$ cat src/rtl/mouse_dev_pkg.sv
// Shared states and byte codes for the PS/2 mouse device FSM.
// Optional MOUSE_DEV_RESEND_EN enables 0xFE resend handling.
package mouse_dev_pkg;

  typedef enum logic [3:0] {
    BAT_AA,
    BAT_ID,
    DISABLED,
    ACK,
    STREAM,
    PKT0,
    PKT1,
    PKT2,
    WAIT_SENT
  } state_t;

  localparam logic [7:0] CMD_RESET   = 8'hFF;
  localparam logic [7:0] CMD_ENABLE  = 8'hF4;
  localparam logic [7:0] CMD_DISABLE = 8'hF5;
  localparam logic [7:0] CMD_RESEND  = 8'hFE;
  localparam logic [7:0] RSP_ACK     = 8'hFA;
  localparam logic [7:0] RSP_ERROR   = 8'hFE;
  localparam logic [7:0] RSP_BAT_OK  = 8'hAA;
  localparam logic [7:0] RSP_DEV_ID  = 8'h00;

  function automatic logic is_stream(state_t s);
    return s inside {STREAM, PKT0, PKT1, PKT2};
  endfunction

  // Where a byte-send state goes once its byte is out.
  function automatic state_t next_send(state_t s);
    unique case (s)
      BAT_AA:  return BAT_ID;
      BAT_ID:  return DISABLED;
      PKT0:    return PKT1;
      PKT1:    return PKT2;
      default: return STREAM;
    endcase
  endfunction

endpackage

$ cat src/rtl/mouse_move_accum.sv
// One-axis 9-bit signed movement accumulator with saturation
// at -256/+255 and a sticky overflow flag.
module mouse_move_accum (
  input  logic       CLK,
  input  logic       RESET,
  input  logic       clear,
  input  logic       add,
  input  logic [7:0] delta,
  output logic [8:0] acc,
  output logic       ovf
);

  logic [9:0] sum;

  assign sum = {acc[8], acc} + {{2{delta[7]}}, delta};

  always_ff @(posedge CLK) begin
    if (RESET) begin
      acc <= '0;
      ovf <= 1'b0;
    end else if (clear) begin
      acc <= add ? {delta[7], delta} : 9'd0;
      ovf <= 1'b0;
    end else if (add) begin
      if (sum[9] ^ sum[8]) begin
        acc <= sum[9] ? 9'h100 : 9'h0FF;
        ovf <= 1'b1;
      end else begin
        acc <= sum[8:0];
      end
    end
  end

endmodule

$ cat src/rtl/mouse_device_sm.sv
// PS/2 mouse device-side protocol FSM: BAT, command acks, stream packets.
// Define MOUSE_DEV_RESEND_EN to answer 0xFE with the last byte sent.
module mouse_device_sm
  import mouse_dev_pkg::*;
#(
  parameter int SAMPLE_PERIOD = 500000
) (
  input  logic       CLK,
  input  logic       RESET,
  input  logic       CMD_READY,
  input  logic [7:0] CMD_BYTE,
  input  logic [1:0] CMD_ERROR,
  output logic       SEND_BYTE,
  output logic [7:0] BYTE_TO_SEND,
  input  logic       BYTE_SENT,
  input  logic       MOVE_VALID,
  input  logic [7:0] MOVE_DX,
  input  logic [7:0] MOVE_DY,
  input  logic [2:0] BUTTONS,
  output logic       STREAM_EN
);

  localparam int CW =
    (SAMPLE_PERIOD > 1) ? $clog2(SAMPLE_PERIOD) : 1;

  state_t state, ret;
  logic   mode_stream;
  logic   pend_v, pend_err;
  logic [7:0] pend_byte;
  logic [7:0] snap_dx, snap_dy;
  logic [2:0] last_btn;
  logic [CW-1:0] cnt;
  logic   clr_q;
`ifdef MOUSE_DEV_RESEND_EN
  logic [7:0] last_sent;
`endif

  logic [8:0] acc_x, acc_y;
  logic       ovf_x, ovf_y;
  logic       acc_add, acc_clr;
  logic       period_done, snap, svc;
  logic       c_v, c_err;
  logic [7:0] c_byte, rsp, status;
  state_t     rsp_ret;
  logic       rsp_mode, rsp_clr;

  assign period_done = cnt == CW'(SAMPLE_PERIOD - 1);
  assign acc_add = MOVE_VALID & STREAM_EN;
  assign acc_clr = snap | clr_q;
  assign status = {ovf_y, ovf_x, acc_y[8], acc_x[8],
                   1'b1, BUTTONS};

  mouse_move_accum u_acc_x (
    .CLK   (CLK),
    .RESET (RESET),
    .clear (acc_clr),
    .add   (acc_add),
    .delta (MOVE_DX),
    .acc   (acc_x),
    .ovf   (ovf_x)
  );

  mouse_move_accum u_acc_y (
    .CLK   (CLK),
    .RESET (RESET),
    .clear (acc_clr),
    .add   (acc_add),
    .delta (MOVE_DY),
    .acc   (acc_y),
    .ovf   (ovf_y)
  );

  // A fresh command wins over the latched one.
  always_comb begin
    c_v      = CMD_READY | pend_v;
    c_byte   = CMD_READY ? CMD_BYTE : pend_byte;
    c_err    = CMD_READY ? (CMD_ERROR != 2'b00) : pend_err;
    rsp      = RSP_ACK;
    rsp_ret  = mode_stream ? STREAM : DISABLED;
    rsp_mode = mode_stream;
    rsp_clr  = 1'b0;
    unique case (1'b1)
      c_err: rsp = RSP_ERROR;
      !c_err && c_byte == CMD_RESET: begin
        rsp_ret  = BAT_AA;
        rsp_mode = 1'b0;
        rsp_clr  = 1'b1;
      end
      !c_err && c_byte == CMD_ENABLE: begin
        rsp_ret  = STREAM;
        rsp_mode = 1'b1;
      end
      !c_err && c_byte == CMD_DISABLE: begin
        rsp_ret  = DISABLED;
        rsp_mode = 1'b0;
      end
`ifdef MOUSE_DEV_RESEND_EN
      !c_err && c_byte == CMD_RESEND: rsp = last_sent;
`endif
      default: ;
    endcase
  end

  assign svc = c_v && (state == STREAM || state == DISABLED ||
                       (state == WAIT_SENT && BYTE_SENT));

  assign snap = state == STREAM && !c_v && period_done &&
                (acc_x != 9'd0 || acc_y != 9'd0 ||
                 BUTTONS != last_btn);

  always_ff @(posedge CLK) begin
    if (RESET) begin
      state        <= BAT_AA;
      ret          <= DISABLED;
      SEND_BYTE    <= 1'b0;
      BYTE_TO_SEND <= RSP_BAT_OK;
      STREAM_EN    <= 1'b0;
      mode_stream  <= 1'b0;
      pend_v       <= 1'b0;
      pend_err     <= 1'b0;
      pend_byte    <= '0;
      snap_dx      <= '0;
      snap_dy      <= '0;
      last_btn     <= '0;
      cnt          <= '0;
      clr_q        <= 1'b0;
`ifdef MOUSE_DEV_RESEND_EN
      last_sent    <= '0;
`endif
    end else begin
      SEND_BYTE <= 1'b0;
      clr_q     <= 1'b0;
      if (snap) cnt <= '0;
      else if (!period_done) cnt <= cnt + 1'b1;
      if (CMD_READY && !svc) begin
        pend_v    <= 1'b1;
        pend_byte <= CMD_BYTE;
        pend_err  <= CMD_ERROR != 2'b00;
      end
      if (svc) begin
        state        <= ACK;
        ret          <= rsp_ret;
        mode_stream  <= rsp_mode;
        clr_q        <= rsp_clr;
        BYTE_TO_SEND <= rsp;
        STREAM_EN    <= 1'b0;
        pend_v       <= 1'b0;
      end else begin
        unique case (state)
          BAT_AA, BAT_ID, ACK, PKT0, PKT1, PKT2: begin
            SEND_BYTE <= 1'b1;
            state     <= WAIT_SENT;
            if (state != ACK) ret <= next_send(state);
`ifdef MOUSE_DEV_RESEND_EN
            last_sent <= BYTE_TO_SEND;
`endif
          end
          WAIT_SENT: if (BYTE_SENT) begin
            state     <= ret;
            STREAM_EN <= is_stream(ret);
            unique case (ret)
              BAT_AA:  BYTE_TO_SEND <= RSP_BAT_OK;
              BAT_ID:  BYTE_TO_SEND <= RSP_DEV_ID;
              PKT1:    BYTE_TO_SEND <= snap_dx;
              PKT2:    BYTE_TO_SEND <= snap_dy;
              default: ;
            endcase
          end
          STREAM: if (snap) begin
            state        <= PKT0;
            BYTE_TO_SEND <= status;
            snap_dx      <= acc_x[7:0];
            snap_dy      <= acc_y[7:0];
            last_btn     <= BUTTONS;
          end
          default: ;
        endcase
      end
    end
  end

endmodule

$ cat config.mk
export PLATFORM = asap7
export DESIGN_NAME = mouse_device_sm
export DESIGN_NICKNAME = d
export VERILOG_FILES = /design/src/rtl/mouse_dev_pkg.sv /design/src/rtl/mouse_move_accum.sv /design/src/rtl/mouse_device_sm.sv
export SDC_FILE = /design/constraint.sdc
export NUM_CORES = 1
export LEC_CHECK = 0
export BUFFER_PORTS_ARGS = -buffer_cell BUFx2_ASAP7_75t_R
export CELL_PAD_IN_SITES_DETAIL_PLACEMENT = 1
export CELL_PAD_IN_SITES_GLOBAL_PLACEMENT = 2
export CORE_UTILIZATION = 43
export CORNER = BC
export CTS_CLUSTER_SIZE = 28
export DETAILED_ROUTE_END_ITERATION = 10
export PLACE_DENSITY_LB_ADDON = 0.05
export SYNTH_ARGS = -nofsm -noshare
export SYNTH_HDL_FRONTEND = slang
export SYNTH_SLANG_ARGS = --single-unit
$ cat constraint.sdc
# times in ps, capacitances in fF
create_clock -name CLK -period 590 [get_ports CLK]
set_input_delay 118 -clock CLK [delete_from_list [all_inputs] [get_ports CLK]]
set_output_delay 118 -clock CLK [all_outputs]
set_load 1 [all_outputs]
Word level (Yosys, flattened, before mapping)
Cells that the tools add are included.
{ "totals": {"reg_bits": 88, "inputBits": 34, "out_inout_bits": 10, "elab_cells": 127} }
{ "classes": {"addsub": 3, "eq_ne": 24, "mux": 31, "bitwise": 6, "n_reduce_logical": 44} }
{ "ops": {"columns": ["op", "n"], "rows": [
  ["$mux 9", 10],
  ["$eq 4x3->1 const B", 8],
  ["$mux 8", 4],
  ["$pmux 8 s4", 1],
  ["$eq 8x8->1 const B", 3],
  ["$add 9x8->10", 2],
  ["$mux 4", 5],
  ["$add 19x1->19 const B", 1],
  ["$eq 19x19->1 const B", 1],
  ["$reduce_bool 9->1", 2],
  ["$pmux 8 s2", 1],
  ["$pmux 3 s4", 1],
  ["$pmux 4 s3", 1],
  ["$reduce_and 2->1", 5],
  ["$reduce_bool 2->1", 5],
  ["$reduce_or 2->1", 5],
  ["$logic_and 1x1->1", 9],
  ["$pmux 3 s3", 1],
  ["$reduce_and 3->1", 3],
  ["$eq 4x1->1 const B", 2],
  ["$eq 4x2->1 const B", 2],
  ["$logic_not 4->1", 2],
  ["$reduce_bool 4->1", 2],
  ["$mux 3", 2],
  ["other kinds (18)", 30]
]} }

Logic depth before layout (Yosys ltp)
Gate-level depths: netlist (run 1).
{ "depth": {"ltp_word": 8, "depth_mapped": 15, "depth_no_buf": 15} }

Hierarchy
A second synthesis (run 1) with hierarchy kept.
{ "hier_totals": {"cells_unflattened": 615, "hier_area_um2": 78.732} }
{ "modules_own_cells": {"columns": ["mod", "n_inst", "cells_each", "area_each_um2", "seq_area_each_um2"], "rows": [
  ["mouse_device_sm", 1, 381, 50.418, 19.537],
  ["mouse_move_accum", 2, 117, 14.157, 2.916]
]} }

Least setup slack after synthesis (run 1)
Ideal clock, no wire load.
{ "synth_timing": {"path_type": "input port to flip-flop", "startpoint": "input port MOVE_DY[0]", "endpoint": "register u_acc_y.acc[5]", "setup_time_ps": 6.9, "arrival_ps": 415.3, "required_time_ps": 583.1, "setup_slack_ps": 167.7, "cell_stages": 14, "n_path_buf": 0, "path_cell_list": "AND2x2 FAx1 MAJx2 OR3x1 AO22x1 MAJx2 AOI21x1 AO21x1 FAx1 NOR2x1 OR3x2 AO21x1 OA211x2 OA21x2"} }
{ "synth_between": {"elab_chain_cells": 5, "elab_cells_between_ends": 6, "cone_classes": "1 x add/sub; 4 x mux; 1 x bitwise"} }
{ "synth_lines": {"columns": ["element", "line_no", "source"], "rows": [
  ["start, declared", "mouse_device_sm.sv:18", "input logic [7:0] MOVE_DY,"],
  ["$add 9x8->10 (*)", "mouse_move_accum.sv:15", "assign sum = {acc[8], acc} + {{2{delta[7]}}, delta};"],
  ["$mux 9 or $xor 1x1->1 (tied branches)", "mouse_move_accum.sv:26, mouse_move_accum.sv:25", null],
  ["$mux 9 (*)", "mouse_move_accum.sv:25", "if (sum[9] ^ sum[8]) begin"],
  ["$mux 9 (*)", "mouse_move_accum.sv:24", "end else if (add) begin"],
  ["$mux 9 (*)", "mouse_move_accum.sv:21", "end else if (clear) begin"],
  ["end signal, assigned", "mouse_move_accum.sv:22", "acc <= add ? {delta[7], delta} : 9'd0;"],
  ["end signal, assigned", "mouse_move_accum.sv:26", "acc <= sum[9] ? 9'h100 : 9'h0FF;"],
  ["end signal, assigned", "mouse_move_accum.sv:29", "acc <= sum[8:0];"],
  ["end, declared", "mouse_move_accum.sv:9", "output logic [8:0] acc,"]
]} }
Every way passes the cells marked *; elsewhere a longest branch is shown, timed or not. The select of a mux whose other input is x is not followed.
A chain may end at the register's enable or synchronous reset.

Final worst setup path (run 1)
{ "layout_timing": {"startpoint": "input port MOVE_DY[0]", "endpoint": "register u_acc_y.acc[6]"} }
The elaborated chain is that of the path after synthesis.

==> results.yml, run 1 <==
yosys:
  ys_types: 41
  synth-main-ff-cell: "DFFHQNx1"
  synth_cells: 622
  synth.area.top_cells: "DFFHQNx1, OA211x2, NAND2x1"
  syn_nets: 660
  yosys_warnings: 1
  yosysMostFrequentCell: "DFFHQNx1"
  synth_async_sr_flop_share_pct: 0
  ys_seq_area_share_pct: 32.8
  synth_top_area_cell: "DFFHQNx1"
  synth_seq_cells: 87
  synth_area_um2: 77.2
  synth_top_area_share_pct: 32.8
  avgSynthCellArea_um2: 0.124
  synth_common_cells: "DFFHQNx1, INVx1, NAND2x1, AO21x1, OA211x2"
setup_path:
  required_ps: 637
  critPathKind: "primary input to register"
  slowest_stage: "FAx1"
  crit_fanout: 7
  worst_setup_path_end_kind: "register"
  cp.arrival_ps: 451
  max_stage_delay_ps: 49
  path_cells: "BUFx2, AND2x2, FAx1, MAJx2, OR3x1, AO22x1, MAJx2, AOI21x1, AO21x1, FAx1, NOR2x1, OR3x2, AO21x1, OA211x2, OA21x2"
  critPathLaunchType: "primary input"
pwr:
  power.total_mw: 0.756
  p_leak_nw: 55.0
  p_per_area_nw_per_um2: 9160
  ir_worst_vdd_uv: 2180
clock_network:
  path_clk_slew_ps: 19
  cts.path.max_buffers: 2
  clock_sinks: 87
  cts-root-buf: "BUFx4"
  cts_buffers: 9
  hold_buffers: 0
  postCtsResizedCells: 0
  postCtsSetupRepairBufs: 0
  cts.htree.levels: 3
  clk_latency_ps: 49
  cts_tree: "done"
timing:
  finalSetupTns_ps: 0
  post-route-min-period_ps: 404
  grt_setup_unrepaired: "false"
  max_clock_freq_mhz: 2480
  clock_skew_ps: 3.26
  period_share_pct: 68.5
  setup_viol: 0
  finalHoldViolCount: 0
  worstMarginPinSlew_ps: 117
  worst_slack_ps: 186
  slew_headroom_pct: 63.5
  slew_viol_final: 0
placement:
  place_congestion: 0.557
  dp_hpwl_um: 1250
  port_buffers: 43
  pre_cts_ws_ps: 133
  placed_area_um2: 80.9
route:
  ant_nets: 0
  wl_um: 1650
  drc: 0
  dr.pass1.iters: 4
  wl_m2_um: 737
  wl_m3_um: 785
  via_per_inst: 7.33
  drt-initial-drc-count: 126
  via_count: 5490
  wl_m4_um: 78
  wl_per_cell_um: 2.20
die:
  core_um2: 176
  die_w_um: 15.4
  die_area_um2: 237
  row_count: 49
  io_pins: 44
  die_h_um: 15.4
  start_util_pct: 43.8
grt:
  grt_pass1_wl_um: 2600
  grtUsageTotal_pct: 8.38
  grt_overflow_total: 0
  grt_pass1_vias: 5224
  grt_max_degree: 39
min_path:
  hp-class: "register to register"
cells_and_area:
  final_nets: 684
  final_cell_area_um2: 82.5
  syn_to_final_growth_pct: 6.87
  fillers: 1200
  antenna_cells: 0
  drive_gt1_share_pct: 36.1
outcome:
  status: "finished clean"
flow_run:
  drv_cap: 0
==> critical path, delay by kind of cell <==
kind	cells	cell delay (ps)
AO/OA/AOI/OAI	6	107
buffers and inverters	1	14
adder cells (fa/ha/maj)	4	117
AND/OR/NAND/NOR	4	93
==> path summary, 6_finish.rpt <==
path                            depth (start not counted)              end            start  slack, ps
worst max-delay path                                   15   u_acc_y.acc[6]       MOVE_DY[0]        186
worst min-delay path                                    2  BYTE_TO_SEND[3]  BYTE_TO_SEND[3]         45
worst max register to register                         15   u_acc_y.acc[6]   u_acc_y.acc[0]        202
worst min register to register                          2  BYTE_TO_SEND[3]  BYTE_TO_SEND[3]         45
==> sequential cells by signal, summed over array words and instances, names as in the netlist, 3 cells and up <==
register	flops
ret	3
BYTE_TO_SEND	8
state	4
cnt	19
u_acc_x.acc	9
last_btn	3
snap_dx	8
snap_dy	8
u_acc_y.acc	9
pend_byte	8
==> power by group <==
group          internal [mW]  leakage [nW]  total, mW  switching, mW
Sequential             0.275          14.1      0.306         0.0313
Combinational          0.166          39.6      0.311          0.145
Clock                 0.0620          1.27      0.138         0.0762
Total                  0.503          55.0      0.756          0.253
==> final cells by class <==
| type | instances | area [um2] | area share, % |
|---|---|---|---|
| clock buffer | 14 | 1.53 | 1.85 |
| tap | 98 | 2.86 | 3.46 |
| timing repair buffer | 45 | 3.37 | 4.08 |
| sequential | 87 | 25.4 | 30.7 |
| inverter | 75 | 3.28 | 3.97 |
| multi-input combinational | 428 | 46.0 | 55.7 |
| clock inverter | 2 | 0.146 | 0.177 |
==> metal layers <==
metal  track usage [%]  part of all wire [%]  up-vias
M7                   0                     0        -
M6                   0                     0        0
M5                2.61                   2.7        0
M4                1.70                   4.7       36
M3                16.1                    48      172
M2                20.4                    45     3071
M1                   -                     -     2211
==> cell usage in the layout, fill, tap and decap left out, types with 2 or more instances in the layout <==
master / instances
DFFHQNx1: 87
INVx1: 75
NAND2x1: 61
AO21x1: 49
OA211x2: 48
BUFx2: 45
AND3x1: 34
AND2x2: 31
OA21x2: 28
OR3x1: 22
XNOR2x2: 20
OR2x2: 16
XOR2x2: 13
AO32x1: 11
AND4x1: 10
NOR2x1: 10
OR4x1: 9
BUFx4: 9
AOI21x1: 8
MAJx2: 7
OAI21x1: 6
AO221x1: 6
AO22x1: 5
OR5x1: 5
NOR3x1: 4
FAx1: 4
AND5x1: 3
AOI22x1: 2
AOI211x1: 2
OAI22x1: 2
OR3x4: 2
OA222x2: 2
OR3x2: 2
INVx3: 2
BUFx4f: 2
==> logic make-up after synthesis <==
kind of cell	count (synthesis)	share of synthesized area, %
AO/OA/AOI/OAI	171	24.4
buffers and inverters	107	7.61
flip-flops	87	32.8
XOR/XNOR	34	7.08
adder cells (fa/ha/maj)	11	2.25
AND/OR/NAND/NOR	212	25.8
==> per-stage QoR <==
step                      utilization, %  hold slack [ps]  cells
after floorplan                        -             43.2    622
after detailed placement            45.8             44.9    733
after global routing                46.8             47.4    749
after CTS                           46.8             45.3    749
after global placement              45.8             44.4    733
final                               46.8             45.0    749
No activity file was read; power rests on OpenSTA's default activity.
==> run 2: changes to the inputs <==
Settings changed: CORE_UTILIZATION 43 to 36.
Clock period 590 ps to 371 ps, I/O delays scaled along.
==> results.yml, run 2 (synthesis results as in run 1) <==
clock_network:
  clock_sinks: 87
  postCtsResizedCells: 0
  cts.htree.levels: 3
  clk_latency_ps: 50
  cts_tree: "done"
  path_clk_slew_ps: 20
  cts-root-buf: "BUFx4"
  cts_buffers: 9
  hold_buffers: 0
  postCtsSetupRepairBufs: 0
  cts.path.max_buffers: 2
setup_path:
  required_ps: 419
  critPathKind: "register to register"
  setup.worst_path.start: "u_acc_y.acc[0]"
  crit_fanout: 5
  critPathLaunchType: "register"
  path_cells: "INVx1, AND2x4, FAx1, MAJx2, OR3x1, AO22x2, MAJx2, AOI21x1, AO21x1, FAx1, BUFx3, NOR2x1, OR3x2, AO21x1, OA211x2, OA21x2"
  r2r_start: "u_acc_y.acc[0]"
  max_stage_delay_ps: 42
  cp.arrival_ps: 403
  slowest_stage: "DFFHQNx1"
  worst_setup_path_end_kind: "register"
cells_and_area:
  final_nets: 710
  multi_input_area_um2: 46.1
  drive_gt1_share_pct: 38.6
  antenna_cells: 0
  reg.largest.list: "cnt (19), u_acc_x.acc (9), u_acc_y.acc (9)"
  mostFrequentLayoutCells: "DFFHQNx1, INVx1, NAND2x1"
  regArea_um2: 25.4
  final_util_pct: 40.9
  fillers: 1347
  instances_no_fill: 782
  top_register: "cnt"
  syn_to_final_growth_pct: 10.5
  final_common_cell: "DFFHQNx1"
  largest_reg_flops: 19
timing:
  finalSetupTns_ps: 0
  slew_viol_final: 0
  setup_viol: 0
  grt_setup_unrepaired: "false"
  clock_skew_ps: 4.24
  post-route-min-period_ps: 355
  worst_slack_ps: 16.1
  max_clock_freq_mhz: 2820
  finalHoldViolCount: 0
  period_share_pct: 95.7
  worstMarginPinSlew_ps: 118
  slew_headroom_pct: 63.1
grt:
  grt_max_degree: 28
  grt_overflow_total: 0
  grt_pass1_wl_um: 2750
  grtUsageTotal_pct: 7.63
  grt_pass1_vias: 5428
die:
  die_area_um2: 277
  io_pins: 44
  die_h_um: 16.6
  start_util_pct: 37.0
  die_w_um: 16.6
  row_count: 53
  core_um2: 209
placement:
  dpl.cell_count: 767
  port_buffers: 43
  place_congestion: 0.554
  dp_hpwl_um: 1320
  pre_cts_ws_ps: -21.6
pwr:
  power.switching_mw: 0.410
  ir_worst_vdd_uv: 3650
  power_frac_comb_pct: 40.7
  sw_frac_of_total_pct: 32.7
  p_per_area_nw_per_um2: 14700
  clockPowerShare_pct: 20.4
  seqPwrFrac_pct: 38.9
  p_leak_nw: 57.9
  power.total_mw: 1.25
  power.internal_mw: 0.842
outcome:
  status: "finished clean"
route:
  drt-initial-drc-count: 134
  wl_per_cell_um: 2.20
  ant_nets: 0
  wl_um: 1720
  via_count: 5567
  via_per_inst: 7.12
  dr.pass1.iters: 4
  drc: 0
min_path:
  hp-class: "primary input to register"
  worstHoldStart: "CMD_BYTE[4]"
flow_run:
  drv_cap: 0
==> run 2: cell count changes in the layout (fill, tap and decap cells not counted), sizes merged <==
cell	delta
BUF	+26
INV	-1
==> run 2: final cells by class <==
class	count	area share [%]
Timing Repair Buffer	71	6.54
Tap cell	106	3.62
Multi-Input combinational cell	428	54.0
Inverter	75	3.84
Sequential cell	87	29.7
Clock inverter	1	0.0854
Clock buffer	14	2.22
==> run 2: power by group through the flow <==
stage,Clock [mW],Sequential (mW),Combinational (mW)
finish,0.255,0.487,0.510
global route,0.267,0.491,0.536
CTS,0.258,0.487,0.513
detailed placement,0,0.502,0.511
global placement,0,0.502,0.509
floorplan,0,0.480,0.460
==> run 2: metrics by stage <==
stage               cell area [um2]  hold slack, ps
floorplan                      77.3            43.2
global placement               83.4            45.0
detailed placement             83.4            45.5
CTS                            85.4            42.0
global route                   85.4            41.6
finish                         85.4            44.7
==> run 2: final timing paths <==
check	end	slack, ps	depth (start not counted)
worst min register to register	ret[2]	46	2
worst max-delay path	u_acc_y.acc[6]	16	16
worst max register to register	u_acc_y.acc[6]	16	16
worst min-delay path	pend_byte[4]	45	2
==> run 2: per-layer routing <==
metal  vias up  share of wire (%)  wire length (um)  track usage (%)
M7           -                  0                 0                0
M6           0                  0                 0                0
M1        2262                  -                 -                -
M3         146                 46               799             14.7
M4          36                3.5                61             1.36
M5           0                2.3                40             2.22
M2        3123                 48               821             18.9
==> run 2: critical path: cells and delay by family, from the launching register on <==
kind / cells / cell delay (ps)
buf+inv: 2 / 32
simple gates: 4 / 76
compound gates: 6 / 105
flops: 1 / 42
fa+ha+maj: 4 / 98
==> run 3: changes to the inputs <==
Settings changed: RECOVER_POWER set to 100.
Clock period 371 ps to 315 ps, I/O delays scaled along.
==> results.yml, run 3 (synthesis results as in run 1) <==
timing:
  slew_viol_final: 0
  worst_slack_ps: -36.4
  worstMarginPinSlew_ps: 118
  period_share_pct: 112
  slew_headroom_pct: 63.3
  clock_skew_ps: 4.32
  setup_viol: 15
  finalSetupTns_ps: -293
  grt_setup_unrepaired: "true"
  finalHoldViolCount: 0
  post-route-min-period_ps: 351
  max_clock_freq_mhz: 2850
route:
  drt-initial-drc-count: 121
  wl_per_cell_um: 2.16
  ant_nets: 0
  via_count: 5659
  drc: 0
  dr.pass1.iters: 4
  wl_um: 1780
  via_per_inst: 6.88
die:
  io_pins: 44
  die_w_um: 16.6
  core_um2: 209
  start_util_pct: 37.0
  row_count: 53
  die_h_um: 16.6
  die_area_um2: 277
pwr:
  ir_worst_vdd_uv: 4240
  p_leak_nw: 62.6
  power.total_mw: 1.53
  p_per_area_nw_per_um2: 17100
grt:
  grt_overflow_total: 0
  grt_pass1_wl_um: 2850
  grt_pass1_vias: 5666
  grt_max_degree: 25
  grtUsageTotal_pct: 7.91
cells_and_area:
  drive_gt1_share_pct: 42.5
  fillers: 1347
  instances_no_fill: 822
  largest_reg_flops: 19
  mostFrequentLayoutCells: "DFFHQNx1, INVx1, BUFx3"
  final_common_cell: "DFFHQNx1"
  syn_to_final_growth_pct: 16.0
  final_nets: 749
  antenna_cells: 0
  final_cell_area_um2: 89.6
  reg.largest.list: "cnt (19), u_acc_x.acc (9), u_acc_y.acc (9)"
  top_register: "cnt"
placement:
  port_buffers: 43
  place_congestion: 0.554
  placed_area_um2: 86.2
  dp_hpwl_um: 1380
  dpl.cell_count: 797
  pre_cts_ws_ps: -64.8
clock_network:
  cts.path.max_buffers: 2
  cts_buffers: 9
  path_clk_slew_ps: 22
  clock_sinks: 87
  cts.htree.levels: 3
  clk_latency_ps: 51
  cts-root-buf: "BUFx4"
  cts_tree: "done"
setup_path:
  r2r_setup_slack_ps: -36
  reg2reg_depth: 15
  critPathLaunchType: "register"
  critPathKind: "register to register"
  r2r_end: "u_acc_y.acc[5]"
  r2r_start: "u_acc_y.acc[0]"
  crit_end: "u_acc_y.acc[5]"
  worst_setup_path_end_kind: "register"
  crit_fanout: 5
  setup.worst_path.start: "u_acc_y.acc[0]"
  cp.arrival_ps: 400
  required_ps: 364
outcome:
  violations: "negative setup slack"
  status: "finished, violations left"
flow_run:
  drv_cap: 0
min_path:
  hp-class: "primary input to register"
## run 3: changes by cell type in the layout (fill, tap and decap cells not counted), sizes merged
cell / change
INV: +3
CKINVDC: +1
BUF: +36
## run 3: stage by stage
stage | utilization (%) | hold WS, ps
floorplan | - | 43.2
global placement | 41.3 | 44.3
detailed placement | 41.3 | 45.1
CTS | 42.7 | 29.8
global route | 42.9 | 28.4
finish | 42.9 | 32.0
## run 3: worst min path at each step
stage	start	endpoint	slack [ps]	cells after the start
after floorplan	BYTE_TO_SEND[3]	BYTE_TO_SEND[3]	43	2
after global placement	BYTE_TO_SEND[3]	BYTE_TO_SEND[3]	44	2
after detailed placement	BYTE_TO_SEND[3]	BYTE_TO_SEND[3]	45	2
after CTS	CMD_BYTE[6]	pend_byte[6]	30	2
after global routing	CMD_BYTE[6]	pend_byte[6]	28	2
final	CMD_BYTE[6]	pend_byte[6]	32	2
## run 3: repair_timing
item,in CTS,in global routing
hold buffers,0,0
setup buffers,5,4
pin swaps,10,5
resized for setup,2,2
gates cloned,0,0
endpoints found under the setup margin,15,16
## run 3: routing by layer
| layer | vias up | routed length [um] | global-route usage, % |
|---|---|---|---|
| M1 | 2340 | - | - |
| M6 | 0 | 0 | 0 |
| M7 | - | 0 | 0 |
| M4 | 33 | 74 | 2.14 |
| M3 | 141 | 829 | 15.2 |
| M5 | 0 | 31 | 1.51 |
| M2 | 3145 | 840 | 19.7 |
## run 3: layout make-up
| class | instances | area [um2] | area share, % |
|---|---|---|---|
| multi-input combinational | 428 | 46.3 | 51.7 |
| tap | 106 | 3.09 | 3.45 |
| clock buffer | 11 | 1.59 | 1.77 |
| timing repair buffer | 110 | 9.17 | 10.2 |
| inverter | 75 | 3.31 | 3.70 |
| clock inverter | 5 | 0.758 | 0.847 |
| sequential | 87 | 25.4 | 28.3 |
## run 3: report_power, final
part           total (mW)  switching, mW  internal [mW]
combinational       0.647          0.292          0.354
clock               0.318          0.172          0.146
sequential          0.564         0.0497          0.514
total                1.53          0.514           1.02
## run 3: worst max-delay path, stage by stage (launching register included)
cell	delay [ps]
DFFHQNx1	44
INVx2	10
AND2x4	15
FAx1	16
MAJx2	25
OR3x1	20
AO22x2	21
MAJx2	22
AOI21x1	9
AO21x1	16
FAx1	43
NOR2x1	15
OR3x2	32
AO21x1	17
OA211x2	24
OA21x2	17
